<file path="config.mk">
export PLATFORM = ihp-sg13g2
export DESIGN_NAME = apb_req_arbiter
export DESIGN_NICKNAME = d
export VERILOG_FILES = /design/src/rtl/apb_req_arbiter.sv
export SDC_FILE = /design/constraint.sdc
export NUM_CORES = 1
export LEC_CHECK = 0
export ABC_CLOCK_PERIOD_IN_PS = 2100
export BUFFER_PORTS_ARGS = -buffer_cell sg13g2_buf_2
export CAP_MARGIN = 20
export CORE_ASPECT_RATIO = 0.7
export CORE_MARGIN = 22
export CORE_UTILIZATION = 46
export CTS_CLUSTER_SIZE = 4
export DETAILED_ROUTE_END_ITERATION = 12
export PLACE_DENSITY = 0.88
export SETUP_SLACK_MARGIN = 0.5
export SKIP_LAST_GASP = 1
export SLEW_MARGIN = 15
export SYNTH_ARGS = -nofsm -noshare
export SYNTH_HDL_FRONTEND = slang
export SYNTH_SLANG_ARGS = --single-unit
</file>
<file path="constraint.sdc">
create_clock -name PCLK -period 2.1 [get_ports PCLK]
set_input_delay 0.21 -clock PCLK [delete_from_list [all_inputs] [get_ports PCLK]]
set_output_delay 0.21 -clock PCLK [all_outputs]
set_load 0.02 [all_outputs]
</file>
<file path="src/rtl/apb_req_arbiter.sv">
// Two-client round-robin arbiter driving a single APB4 completer.
// Sequences SETUP/ACCESS, returns rdata/err, aborts stuck transfers.
module apb_req_arbiter #(
  parameter int TIMEOUT_CYCLES = 16,
  parameter int TO_W           = 8
) (
  input  logic        PCLK,
  input  logic        PRESETn,
  input  logic [1:0]  req_valid,
  input  logic [1:0]  req_addr,
  input  logic [1:0]  req_write,
  input  logic [63:0] req_wdata,
  input  logic [7:0]  req_strb,
  output logic [1:0]  req_ready,
  output logic [1:0]  rsp_valid,
  output logic [31:0] rsp_rdata,
  output logic        rsp_err,
  output logic        PADDR,
  output logic        PSEL,
  output logic        PENABLE,
  output logic        PWRITE,
  output logic [31:0] PWDATA,
  output logic [3:0]  PSTRB,
  input  logic        PREADY,
  input  logic [31:0] PRDATA,
  input  logic        PSLVERR
);

  typedef enum logic [1:0] {
    IDLE,
    SETUP,
    ACCESS
  } state_t;

  localparam bit TO_EN = (TIMEOUT_CYCLES != 0);
  localparam logic [TO_W-1:0] TO_LAST =
    TO_W'(TIMEOUT_CYCLES - 1);

  state_t          state;
  logic            last_grant;
  logic            gnt_q;
  logic            grant;
  logic            accept;
  logic            timeout_hit;
  logic            done;
  logic [TO_W-1:0] to_cnt;
  logic [5:0]      wsel;
  logic [2:0]      ssel;

  always_comb begin
    grant = 1'b0;
    unique case (1'b1)
      (req_valid == 2'b11): grant = ~last_grant;
      (req_valid == 2'b10): grant = 1'b1;
      (req_valid == 2'b01): grant = 1'b0;
      default:              grant = 1'b0;
    endcase
  end

  always_comb begin
    req_ready = 2'b00;
    if (state == IDLE) begin
      req_ready = req_valid & (grant ? 2'b10 : 2'b01);
    end
  end

  assign accept = (state == IDLE) && (|req_valid);
  assign wsel   = {grant, 5'b00000};
  assign ssel   = {grant, 2'b00};

  // Abort on the last allowed wait cycle; PREADY still wins.
  assign timeout_hit = TO_EN && !PREADY &&
                       (to_cnt == TO_LAST);
  assign done = PREADY || timeout_hit;

  always_ff @(posedge PCLK or negedge PRESETn) begin
    if (!PRESETn) begin
      state      <= IDLE;
      last_grant <= 1'b1;
      gnt_q      <= 1'b0;
      to_cnt     <= '0;
      PSEL       <= 1'b0;
      PENABLE    <= 1'b0;
      PADDR      <= 1'b0;
      PWRITE     <= 1'b0;
      PWDATA     <= '0;
      PSTRB      <= '0;
      rsp_valid  <= 2'b00;
      rsp_rdata  <= '0;
      rsp_err    <= 1'b0;
    end else begin
      rsp_valid <= 2'b00;
      unique case (state)
        IDLE: begin
          if (accept) begin
            gnt_q      <= grant;
            last_grant <= grant;
            PADDR      <= req_addr[grant];
            PWRITE     <= req_write[grant];
            PWDATA     <= req_write[grant] ?
                          req_wdata[wsel +: 32] : '0;
            PSTRB      <= req_write[grant] ?
                          req_strb[ssel +: 4] : '0;
            PSEL       <= 1'b1;
            PENABLE    <= 1'b0;
            state      <= SETUP;
          end
        end
        SETUP: begin
          PENABLE <= 1'b1;
          state   <= ACCESS;
        end
        ACCESS: begin
          if (done) begin
            state     <= IDLE;
            PSEL      <= 1'b0;
            PENABLE   <= 1'b0;
            to_cnt    <= '0;
            rsp_valid <= gnt_q ? 2'b10 : 2'b01;
            rsp_rdata <= (PREADY && !PWRITE) ?
                         PRDATA : '0;
            rsp_err   <= PREADY ? PSLVERR : 1'b1;
          end else begin
            to_cnt <= to_cnt + 1'b1;
          end
        end
        default: begin
          state   <= IDLE;
          PSEL    <= 1'b0;
          PENABLE <= 1'b0;
          to_cnt  <= '0;
        end
      endcase
    end
  end

endmodule
</file>
==> results.py, run 1 <==
metrics = {
    "detailed_routing": {
        "vias": 4150,
        "drtAntennaViolNets": 0,
        "drc": 0,
        "wirelength_um": 20000,
        "wl_metal4_um": 716,
        "drt_first_pass_iters": 5,
        "wl_per_cell_um": 29.2,
        "wl_metal3_um": 8130,
        "wl_metal2_um": 11200,
        "avgViaCountPerCell": 6.05,
        "initialDrtViolationCount": 271,
    },
    "synthesis": {
        "ys_warn_count": 1,
        "synth_area_leaders": "dfrbpq_1, o21ai_1, and3_1",
        "synth_top_cell_by_area": "dfrbpq_1",
        "synth_top_area_share_pct": 55.3,
        "yosys.area_share.simple_pct": 20.0,
        "synth-seq-cells": 86,
        "syn_avg_cell_area_um2": 17.0,
        "ys_types": 26,
        "synthFlopType": "dfrbpq_1",
        "synth_mux_area_share_pct": 0,
        "syn_area_um2": 7610,
        "post-synth-top-count-cell": "dfrbpq_1",
        "syn_inst": 447,
        "synth_compound_area_share_pct": 15.6,
        "synth_comb_area_leader": "simple AND/OR/NAND/NOR gates",
        "ys_seq_area_share_pct": 55.3,
        "synth_common_cells": "dfrbpq_1, o21ai_1, inv_1",
        "synth_xor_area_share_pct": 0,
        "synth_fp_nets": 561,
    },
    "floorplanning": {
        "die-area_um2": 30000,
        "die_w_um": 198,
        "io_pins": 191,
        "taps": 0,
        "rows": 28,
        "initial_core_util_pct": 46.8,
        "core_area_um2": 16300,
        "dieHeight_um": 152,
    },
    "sta": {
        "tightestPinTransition_ps": 242,
        "max_slew_margin_pct": 90.3,
        "maxSlewViolCount": 0,
        "post-route-period-util_pct": 71.3,
        "max_freq_mhz": 668,
        "drv_fanout": 1,
        "hold_violations": 0,
        "setup_slack_ps": 603,
        "finalSetupViolCount": 0,
        "whs_ps": 94.3,
        "final.setup_skew_ps": 8.33,
        "rsz0062_at_grt": "yes",
        "tns_ps": 0,
        "min_period_ps": 1500,
    },
    "worst_setup_path": {
        "arrival_ps": 1290,
        "crit_required_ps": 1890,
        "cp-start-kind": "register",
        "crit_type": "register to primary output",
        "cp_max_fo": 8,
        "worstSetupEndpointType": "primary output",
    },
    "pwr": {
        "total_power_w": 0.00733,
        "ir_worst_vdd_mv": 6.19,
        "power.leakage_nw": 449,
        "power_density_nw_per_um2": 723,
    },
    "grt": {
        "grt_overflow": 0,
        "antenna_found_initial": 0,
        "track_usage_pct": 8.81,
        "grt_pass1_wl_um": 30500,
        "grt_max_degree": 17,
        "grt_pass1_vias": 4242,
    },
    "cts": {
        "cts_resized": 0,
        "clockBufferDepth": 2,
        "clock-root-buffer": "buf_8",
        "cts_sinks": 86,
        "cts_made_buffers": 17,
        "clk_latency_ps": 290,
        "post-cts-setup-buffers": 0,
        "cts_max_level": 4,
        "cts_tree": "done",
        "hold_buffers": 0,
        "clk_pin_slew_ps": 30,
    },
    "layout": {
        "syn2layout_area_growth_pct": 33.2,
        "fillCellCount": 845,
        "multi_input_area_um2": 2710,
        "seqCellArea_um2": 4210,
        "drive_gt1_share_pct": 31.5,
        "layout.nets": 792,
        "antenna_cells": 0,
    },
    "place": {
        "routabilityCongestion": 0.602,
        "place.port_buffers": 190,
        "hpwl_um": 16600,
        "pre_cts_ws_ps": 551,
    },
    "hold_path": {
        "hp-class": "input pin to register",
    },
    "outcome": {
        "failed_checks": "fanout limit",
        "status": "finished, violations left",
    },
    "run": {
        "maxCapViolations": 0,
    },
}
[routing by layer]
layer / vias up / GRT usage [%] / part of all wire (%)
Metal5: - / 0 / 0.075
Metal4: 2 / 0.0880 / 3.6
Metal3: 123 / 12.8 / 41
Metal2: 1931 / 23.5 / 56
Metal1: 2094 / - / -
[power by group]
group          switching, W  internal, W
Combinational       0.00133     0.000779
Sequential         0.000275      0.00328
Clock              0.000511      0.00115
[layout make-up]
type,instances,share of cell area [%]
sequential,86,41.5
multi-input combinational,277,26.7
timing repair buffer,251,21.4
clock buffer,17,7.39
inverter,45,2.42
clock inverter,10,0.537
[cell families after synthesis]
family                 after synthesis
and+or+nand+nor                    151
DFF                                 86
buffers and inverters               84
AOI/OAI and AO/OA                  126
[path summary, 6_finish.rpt]
path                                 start       endpoint  slack, ps  cells after the start
worst min register to register  PWDATA[10]     PWDATA[10]        290                      2
worst max register to register   to_cnt[1]  rsp_rdata[25]        630                      6
worst min-delay path             PRDATA[1]   rsp_rdata[1]         90                      3
max in group asynchronous          PRESETn   rsp_rdata[0]       1220                      4
worst max-delay path            last_grant   req_ready[0]        600                      6
min in group asynchronous          PRESETn          gnt_q        160                      1
[state kept, by name (all words and copies together) (netlist names)]
register	flops
rsp_valid	2
to_cnt	8
PWDATA	32
PADDR	1
PWRITE	1
PSTRB	4
state	1
rsp_err	1
PSEL	1
gnt_q	1
rsp_rdata	32
PENABLE	1
last_grant	1
[critical path, stage by stage (launching register included)]
cell and delay, ps:
dfrbpq_1 180, nand2b_2 170, buf_1 130, nand2_1 120, buf_2 140, and3_1 150, buf_2 120
[cell usage in the layout, fill, tap and decap left out, drive strengths merged]
master,netlist,routed
nand4,37,37
a21o,6,6
nor2b,4,4
dfrbpq,86,86
nand3,9,9
nor2,8,8
nand2,44,44
a22oi,5,5
o21ai,76,76
a221oi,1,1
and3,38,38
inv,45,55
buf,39,268
nor4,1,1
and2,2,2
a21oi,38,38
and4,2,2
nand2b,5,5
nand3b,1,1
[per-stage QoR]
| step | std cells | utilization, % | area (um^2) |
|---|---|---|---|
| after detailed placement | 659 | 57.4 | 9330 |
| after CTS | 686 | 62.4 | 10100 |
| after global placement | 659 | 57.4 | 9330 |
| final | 686 | 62.4 | 10100 |
| after global routing | 686 | 62.4 | 10100 |
| after floorplan | 447 | - | 7610 |
No activity file was read; power rests on OpenSTA's default activity.
==> run 2: changes to the inputs <==
ABC_AREA = 1   (was not set)
ABC_CLOCK_PERIOD_IN_PS = 1500   (was 2100)
PLACE_DENSITY = 0.89   (was 0.88)
clock period = 1.5 ns   (was 2.1 ns; I/O delays follow)
==> run 2 against run 1 <==
The flow still finishes with violations (fanout limit). Core utilization rose by 9.6 points. Die area fell by 5.4%. Setup slack got worse by 280 ps. Critical path depth fell by 2. First-iteration DRC count fell by 15%. Synthesized cell count fell by 4.3%. Synthesized area fell by 7.2%. Combinational power rose by 34%. Largest power group unchanged.
==> results.py, run 2 <==
metrics = {
    "place": {
        "hpwl_um": 15500,
        "place.port_buffers": 190,
        "dp.cells": 653,
        "routabilityCongestion": 0.592,
    },
    "synthesis": {
        "synth-seq-cells": 86,
        "syn_inst": 428,
        "synth_fp_nets": 542,
        "synth_common_cells": "nand2_1, o21ai_1, dfrbpq_1",
        "synth_top_cell_by_area": "dfrbpq_1",
        "ys_types": 21,
        "post-synth-top-count-cell": "nand2_1",
        "synthFlopType": "dfrbpq_1",
        "ys_seq_area_share_pct": 59.7,
        "synth_area_leaders": "dfrbpq_1, o21ai_1, nand2_1",
        "syn_area_um2": 7060,
        "syn_avg_cell_area_um2": 16.5,
        "synth_top_area_share_pct": 59.7,
        "ys_warn_count": 1,
    },
    "detailed_routing": {
        "wl_metal4_um": 657,
        "wl_per_cell_um": 28.2,
        "vias": 4084,
        "wl_metal3_um": 7700,
        "drc": 0,
        "wl_metal2_um": 11900,
        "drtAntennaViolNets": 0,
        "initialDrtViolationCount": 230,
        "avgViaCountPerCell": 5.69,
        "drt_first_pass_iters": 5,
        "wirelength_um": 20200,
    },
    "floorplanning": {
        "initial_core_util_pct": 46.8,
        "die-area_um2": 28400,
        "taps": 0,
        "io_pins": 191,
        "rows": 27,
        "dieHeight_um": 148,
        "die_w_um": 192,
        "core_area_um2": 15100,
    },
    "worst_setup_path": {
        "rr_worst_depth": 8,
        "crit_required_ps": 1350,
        "r2r-end": "PWDATA[12]",
        "cp-endpoint": "req_ready[0]",
        "cp_max_fo": 3,
        "cp-startpoint": "last_grant",
        "arrival_ps": 1030,
        "crit_type": "register to primary output",
        "worstSetupEndpointType": "primary output",
        "reg2reg_slack_ps": 360,
        "r2r_start": "last_grant",
        "cp-start-kind": "register",
    },
    "layout": {
        "syn2layout_area_growth_pct": 53.7,
        "final_cells": 718,
        "layout.nets": 819,
        "layout_common_cells": "buf_2, o21ai_1, nand2_1, dfrbpq_1, buf_1",
        "antenna_cells": 0,
        "top_regs": "PWDATA: 32 flops, rsp_rdata: 32 flops, to_cnt: 8 flops",
        "drive_gt1_share_pct": 39.4,
        "final_common_cell": "buf_2",
    },
    "cts": {
        "clock-root-buffer": "buf_8",
        "cts_tree": "done",
        "cts_made_buffers": 17,
        "clk_latency_ps": 290,
        "hold_buffers": 0,
        "clockBufferDepth": 2,
        "cts_sinks": 86,
        "clk_pin_slew_ps": 30,
        "cts_max_level": 4,
    },
    "sta": {
        "maxSlewViolCount": 0,
        "post-route-period-util_pct": 78.7,
        "rsz0062_at_grt": "yes",
        "final.setup_skew_ps": 6.22,
        "finalSetupViolCount": 0,
        "min_period_ps": 1180,
        "tns_ps": 0,
        "whs_ps": 40.9,
        "max_slew_margin_pct": 90.3,
        "max_freq_mhz": 847,
        "drv_fanout": 1,
        "tightestPinTransition_ps": 243,
        "hold_violations": 0,
    },
    "pwr": {
        "p_seq_share_pct": 46.3,
        "ir_worst_vdd_mv": 15.4,
        "power.leakage_nw": 368,
        "comb_power_share_pct": 29.0,
        "switching_share_pct": 26.4,
        "internal_power_w": 0.00713,
        "total_power_w": 0.00969,
        "switching_power_w": 0.00256,
        "power_density_nw_per_um2": 892,
        "pwr-share-clk_pct": 24.7,
    },
    "grt": {
        "grt_overflow": 0,
        "grt_pass1_wl_um": 29300,
        "antenna_found_initial": 0,
        "grt_max_degree": 17,
        "grt_pass1_vias": 4066,
        "track_usage_pct": 9.19,
    },
    "outcome": {
        "failed_checks": "fanout limit",
        "status": "finished, violations left",
    },
    "hold_path": {
        "hp-class": "input pin to register",
    },
    "run": {
        "maxCapViolations": 0,
    },
}
-- run 2: cell types whose count changed in the layout (fill, tap and decap cells not counted), sizes merged, moves of 33 or more --
cell	before	now
a21oi	38	3
buf	268	305
nand2	44	119
nand2b	5	38
inv	55	21
o21ai	76	112
and3	38	0
nand4	37	1
-- run 2: worst min path at each step --
| stage | from | endpoint | cells past startpoint |
|---|---|---|---|
| detailed placement | gnt_q | rsp_valid[0] | 1 |
| finish | PRDATA[20] | rsp_rdata[20] | 3 |
| global placement | gnt_q | rsp_valid[0] | 1 |
| CTS | PRDATA[24] | rsp_rdata[24] | 3 |
| floorplan | gnt_q | rsp_valid[0] | 1 |
| global route | PRDATA[20] | rsp_rdata[20] | 3 |
-- run 2: layer usage --
| metal | track usage [%] | part of all wire [%] |
|---|---|---|
| Metal2 | 25.2 | 59 |
| Metal3 | 13.1 | 38 |
| Metal4 | 0 | 3.2 |
| Metal5 | 0 | 0 |
-- run 2: logic make-up after synthesis --
logic type	after synthesis	synth area share (%)
AND/OR/NAND/NOR	185	20.6
AO/OA/AOI/OAI	119	15.5
flip-flops	86	59.7
buffers and inverters	36	3.85
XOR/XNOR	2	0.411
-- run 2: power by group through the flow --
stage | Combinational [W] | Sequential, W | Clock (W)
floorplan | 0.000837 | 0.00483 | 0
CTS | 0.00262 | 0.00448 | 0.00243
detailed placement | 0.00224 | 0.00450 | 0
finish | 0.00281 | 0.00448 | 0.00240
global placement | 0.00217 | 0.00447 | 0
global route | 0.00302 | 0.00454 | 0.00253
-- run 2: timing repair --
item | in CTS | in global routing
endpoints found under the setup margin | 80 | 82
gates resized for setup | 71 | 43
hold endpoints to repair | 0 | 0
setup buffers | 24 | 9
cloned | 0 | 0
pin swaps | 36 | 10
-- run 2: final cells by class --
| class | instances | area (um^2) |
|---|---|---|
| Fill cell | 650 | 4230 |
| Sequential cell | 86 | 4220 |
| Timing Repair Buffer | 283 | 3060 |
| Multi-Input combinational cell | 306 | 2660 |
| Clock buffer | 22 | 786 |
| Inverter | 11 | 74.4 |
| Clock inverter | 10 | 54.4 |
-- run 2: critical path: stages (launching register included) --
cell      delay (ps)
dfrbpq_1         180
o21ai_1          170
buf_2            150
nor2b_2          150
buf_8            100
-- run 2: per-stage QoR --
stage	util [%]	worst slack [ps]	instance area, um^2
floorplan	-	501	7090
global placement	60.0	279	9050
detailed placement	60.0	193	9050
CTS	69.8	385	10500
global route	71.9	261	10900
finish	71.9	319	10900
==> run 3: changes to the inputs <==
ABC_CLOCK_PERIOD_IN_PS = 1000   (was 1500)
CORE_UTILIZATION = 44   (was 46)
clock period = 1 ns   (was 1.5 ns; I/O delays follow)
==> run 3 against run 2 <==
The run ends with fanout limit, setup timing unresolved. Clock skew about the same. Register-to-register slack got worse by 660 ps. Critical path depth increased by 5. Critical endpoint is now to_cnt[6]. Largest cell class is now non-clock buffers. Worst hold slack got worse by 25 ps.
==> results.py, run 3 (synthesis gave the netlist of run 2 again) <==
metrics = {
    "outcome": {
        "status": "finished, violations left",
        "failed_checks": "fanout limit, setup timing",
    },
    "detailed_routing": {
        "avgViaCountPerCell": 6.56,
        "drt_first_pass_iters": 5,
        "wl_per_cell_um": 37.7,
        "drc": 0,
        "wirelength_um": 31700,
        "initialDrtViolationCount": 544,
        "drtAntennaViolNets": 0,
        "vias": 5522,
    },
    "place": {
        "hpwl_um": 16100,
        "pre_cts_ws_ps": -240,
        "place.port_buffers": 190,
        "dp.cells": 675,
        "routabilityCongestion": 0.603,
    },
    "layout": {
        "top_regs": "PWDATA: 32 flops, rsp_rdata: 32 flops, to_cnt: 8 flops",
        "antenna_cells": 0,
        "syn2layout_area_growth_pct": 96.5,
        "final_cells": 842,
        "layout.nets": 948,
        "final_common_cell": "buf_2",
        "layout_common_cells": "buf_2, buf_1, o21ai_1, buf_8, nand2_1",
        "drive_gt1_share_pct": 48.5,
        "fillCellCount": 383,
    },
    "floorplanning": {
        "io_pins": 191,
        "die-area_um2": 29300,
        "dieHeight_um": 150,
        "taps": 0,
        "core_area_um2": 15400,
        "die_w_um": 195,
        "initial_core_util_pct": 45.8,
        "rows": 27,
    },
    "sta": {
        "tns_ps": -15370,
        "max_slew_margin_pct": 88.7,
        "whs_ps": 15.7,
        "finalSetupViolCount": 86,
        "setup_slack_ps": -305,
        "drv_fanout": 1,
        "final.setup_skew_ps": 6.22,
        "rsz0062_at_grt": "yes",
        "hold_violations": 0,
        "tightestPinTransition_ps": 282,
        "max_freq_mhz": 766,
        "post-route-period-util_pct": 130,
        "maxSlewViolCount": 0,
        "min_period_ps": 1300,
    },
    "cts": {
        "cts_made_buffers": 17,
        "clock-root-buffer": "buf_8",
        "cts_max_level": 4,
        "clk_pin_slew_ps": 30,
        "clockBufferDepth": 2,
        "cts_sinks": 86,
        "cts_tree": "done",
        "clk_latency_ps": 290,
        "hold_buffers": 20,
    },
    "pwr": {
        "p_seq_share_pct": 39.1,
        "internal_power_w": 0.0133,
        "switching_power_w": 0.00518,
        "power_density_nw_per_um2": 1330,
        "total_power_w": 0.0185,
        "switching_share_pct": 28.1,
        "power.leakage_nw": 302,
        "comb_power_share_pct": 41.3,
        "ir_worst_vdd_mv": 25.0,
        "pwr-share-clk_pct": 19.6,
    },
    "worst_setup_path": {
        "slowest_delay_ps": 190,
        "arrival_ps": 1470,
        "cp-start-kind": "register",
        "cp_max_fo": 3,
        "crit_type": "register to register",
        "worst_path_most_repeated_cell": "buf_2",
        "worst-path-buf-inv": 4,
        "crit_required_ps": 1170,
        "worstPathCellList": "nand3_1 -> buf_1 -> buf_2 -> buf_8 -> nor3_2 -> buf_2 -> a21oi_2 -> nand3b_1 -> nand2_1",
        "worstSetupEndpointType": "register",
        "crit_family": "simple AND/OR/NAND/NOR gates",
        "cpMaxStageDelayCell": "dfrbpq_2",
    },
    "grt": {
        "grt_max_degree": 17,
        "grt_pass1_wl_um": 38100,
        "grt_pass1_vias": 4788,
        "track_usage_pct": 11.8,
        "grt_overflow": 0,
        "antenna_found_initial": 0,
    },
    "hold_path": {
        "hp-class": "input pin to register",
    },
    "run": {
        "maxCapViolations": 0,
    },
}
## run 3: routing by layer
layer   GRT usage, %  wire (um)
Metal3          14.1      10800
Metal4          1.59       4070
Metal5             0         96
Metal2          34.9      16700
## run 3: worst paths after layout
kind                       cells after the start  slack (ps)  startpoint            end
max reg2reg                                    9        -300   to_cnt[0]      to_cnt[6]
max in group asynchronous                      3         540     PRESETn     PWDATA[21]
min                                            3          20  PRDATA[14]  rsp_rdata[14]
min reg2reg                                    2         300  PWDATA[26]     PWDATA[26]
max                                            9        -300   to_cnt[0]      to_cnt[6]
min in group asynchronous                      1          90     PRESETn  rsp_rdata[28]
## run 3: worst reg2reg max path, stage delays in order, from the launching register on
cell and delay (ps):
dfrbpq_2 190, nand3_1 130, buf_1 110, buf_2 90, buf_8 80, nor3_2 140, buf_2 140, a21oi_2 60
nand3b_1 150, nand2_1 90
## run 3: timing repair
item | CTS | global route
setup buffers | 76 | 44
endpoints found under the setup margin | 163 | 163
pin swaps | 26 | 20
hold endpoints to repair | 27 | 2
cloned | 0 | 0
resized for setup | 219 | 64
## run 3: cell type report
type	instances	area (um^2)	area share, %
Clock inverter	10	54.4	0.392
Inverter	11	76.2	0.549
Multi-Input combinational cell	306	2720	19.6
Sequential cell	86	4360	31.4
Timing Repair Buffer	412	5910	42.6
Clock buffer	17	749	5.40
## run 3: power groups by stage
stage	combinational, W	sequential (W)	clock, W
2_1_floorplan	0.00145	0.00724	0
3_3_place_gp	0.00365	0.00667	0
3_5_place_dp	0.00380	0.00672	0
4_1_cts	0.00625	0.00705	0.00356
5_1_grt	0.00797	0.00727	0.00375
6_report	0.00763	0.00721	0.00362
## run 3: through the flow
stage | utilization, % | instance area (um^2)
after floorplan | - | 7270
after global placement | 61.2 | 9450
after detailed placement | 61.4 | 9470
after CTS | 84.2 | 13000
after global routing | 89.9 | 13900
final | 89.9 | 13900
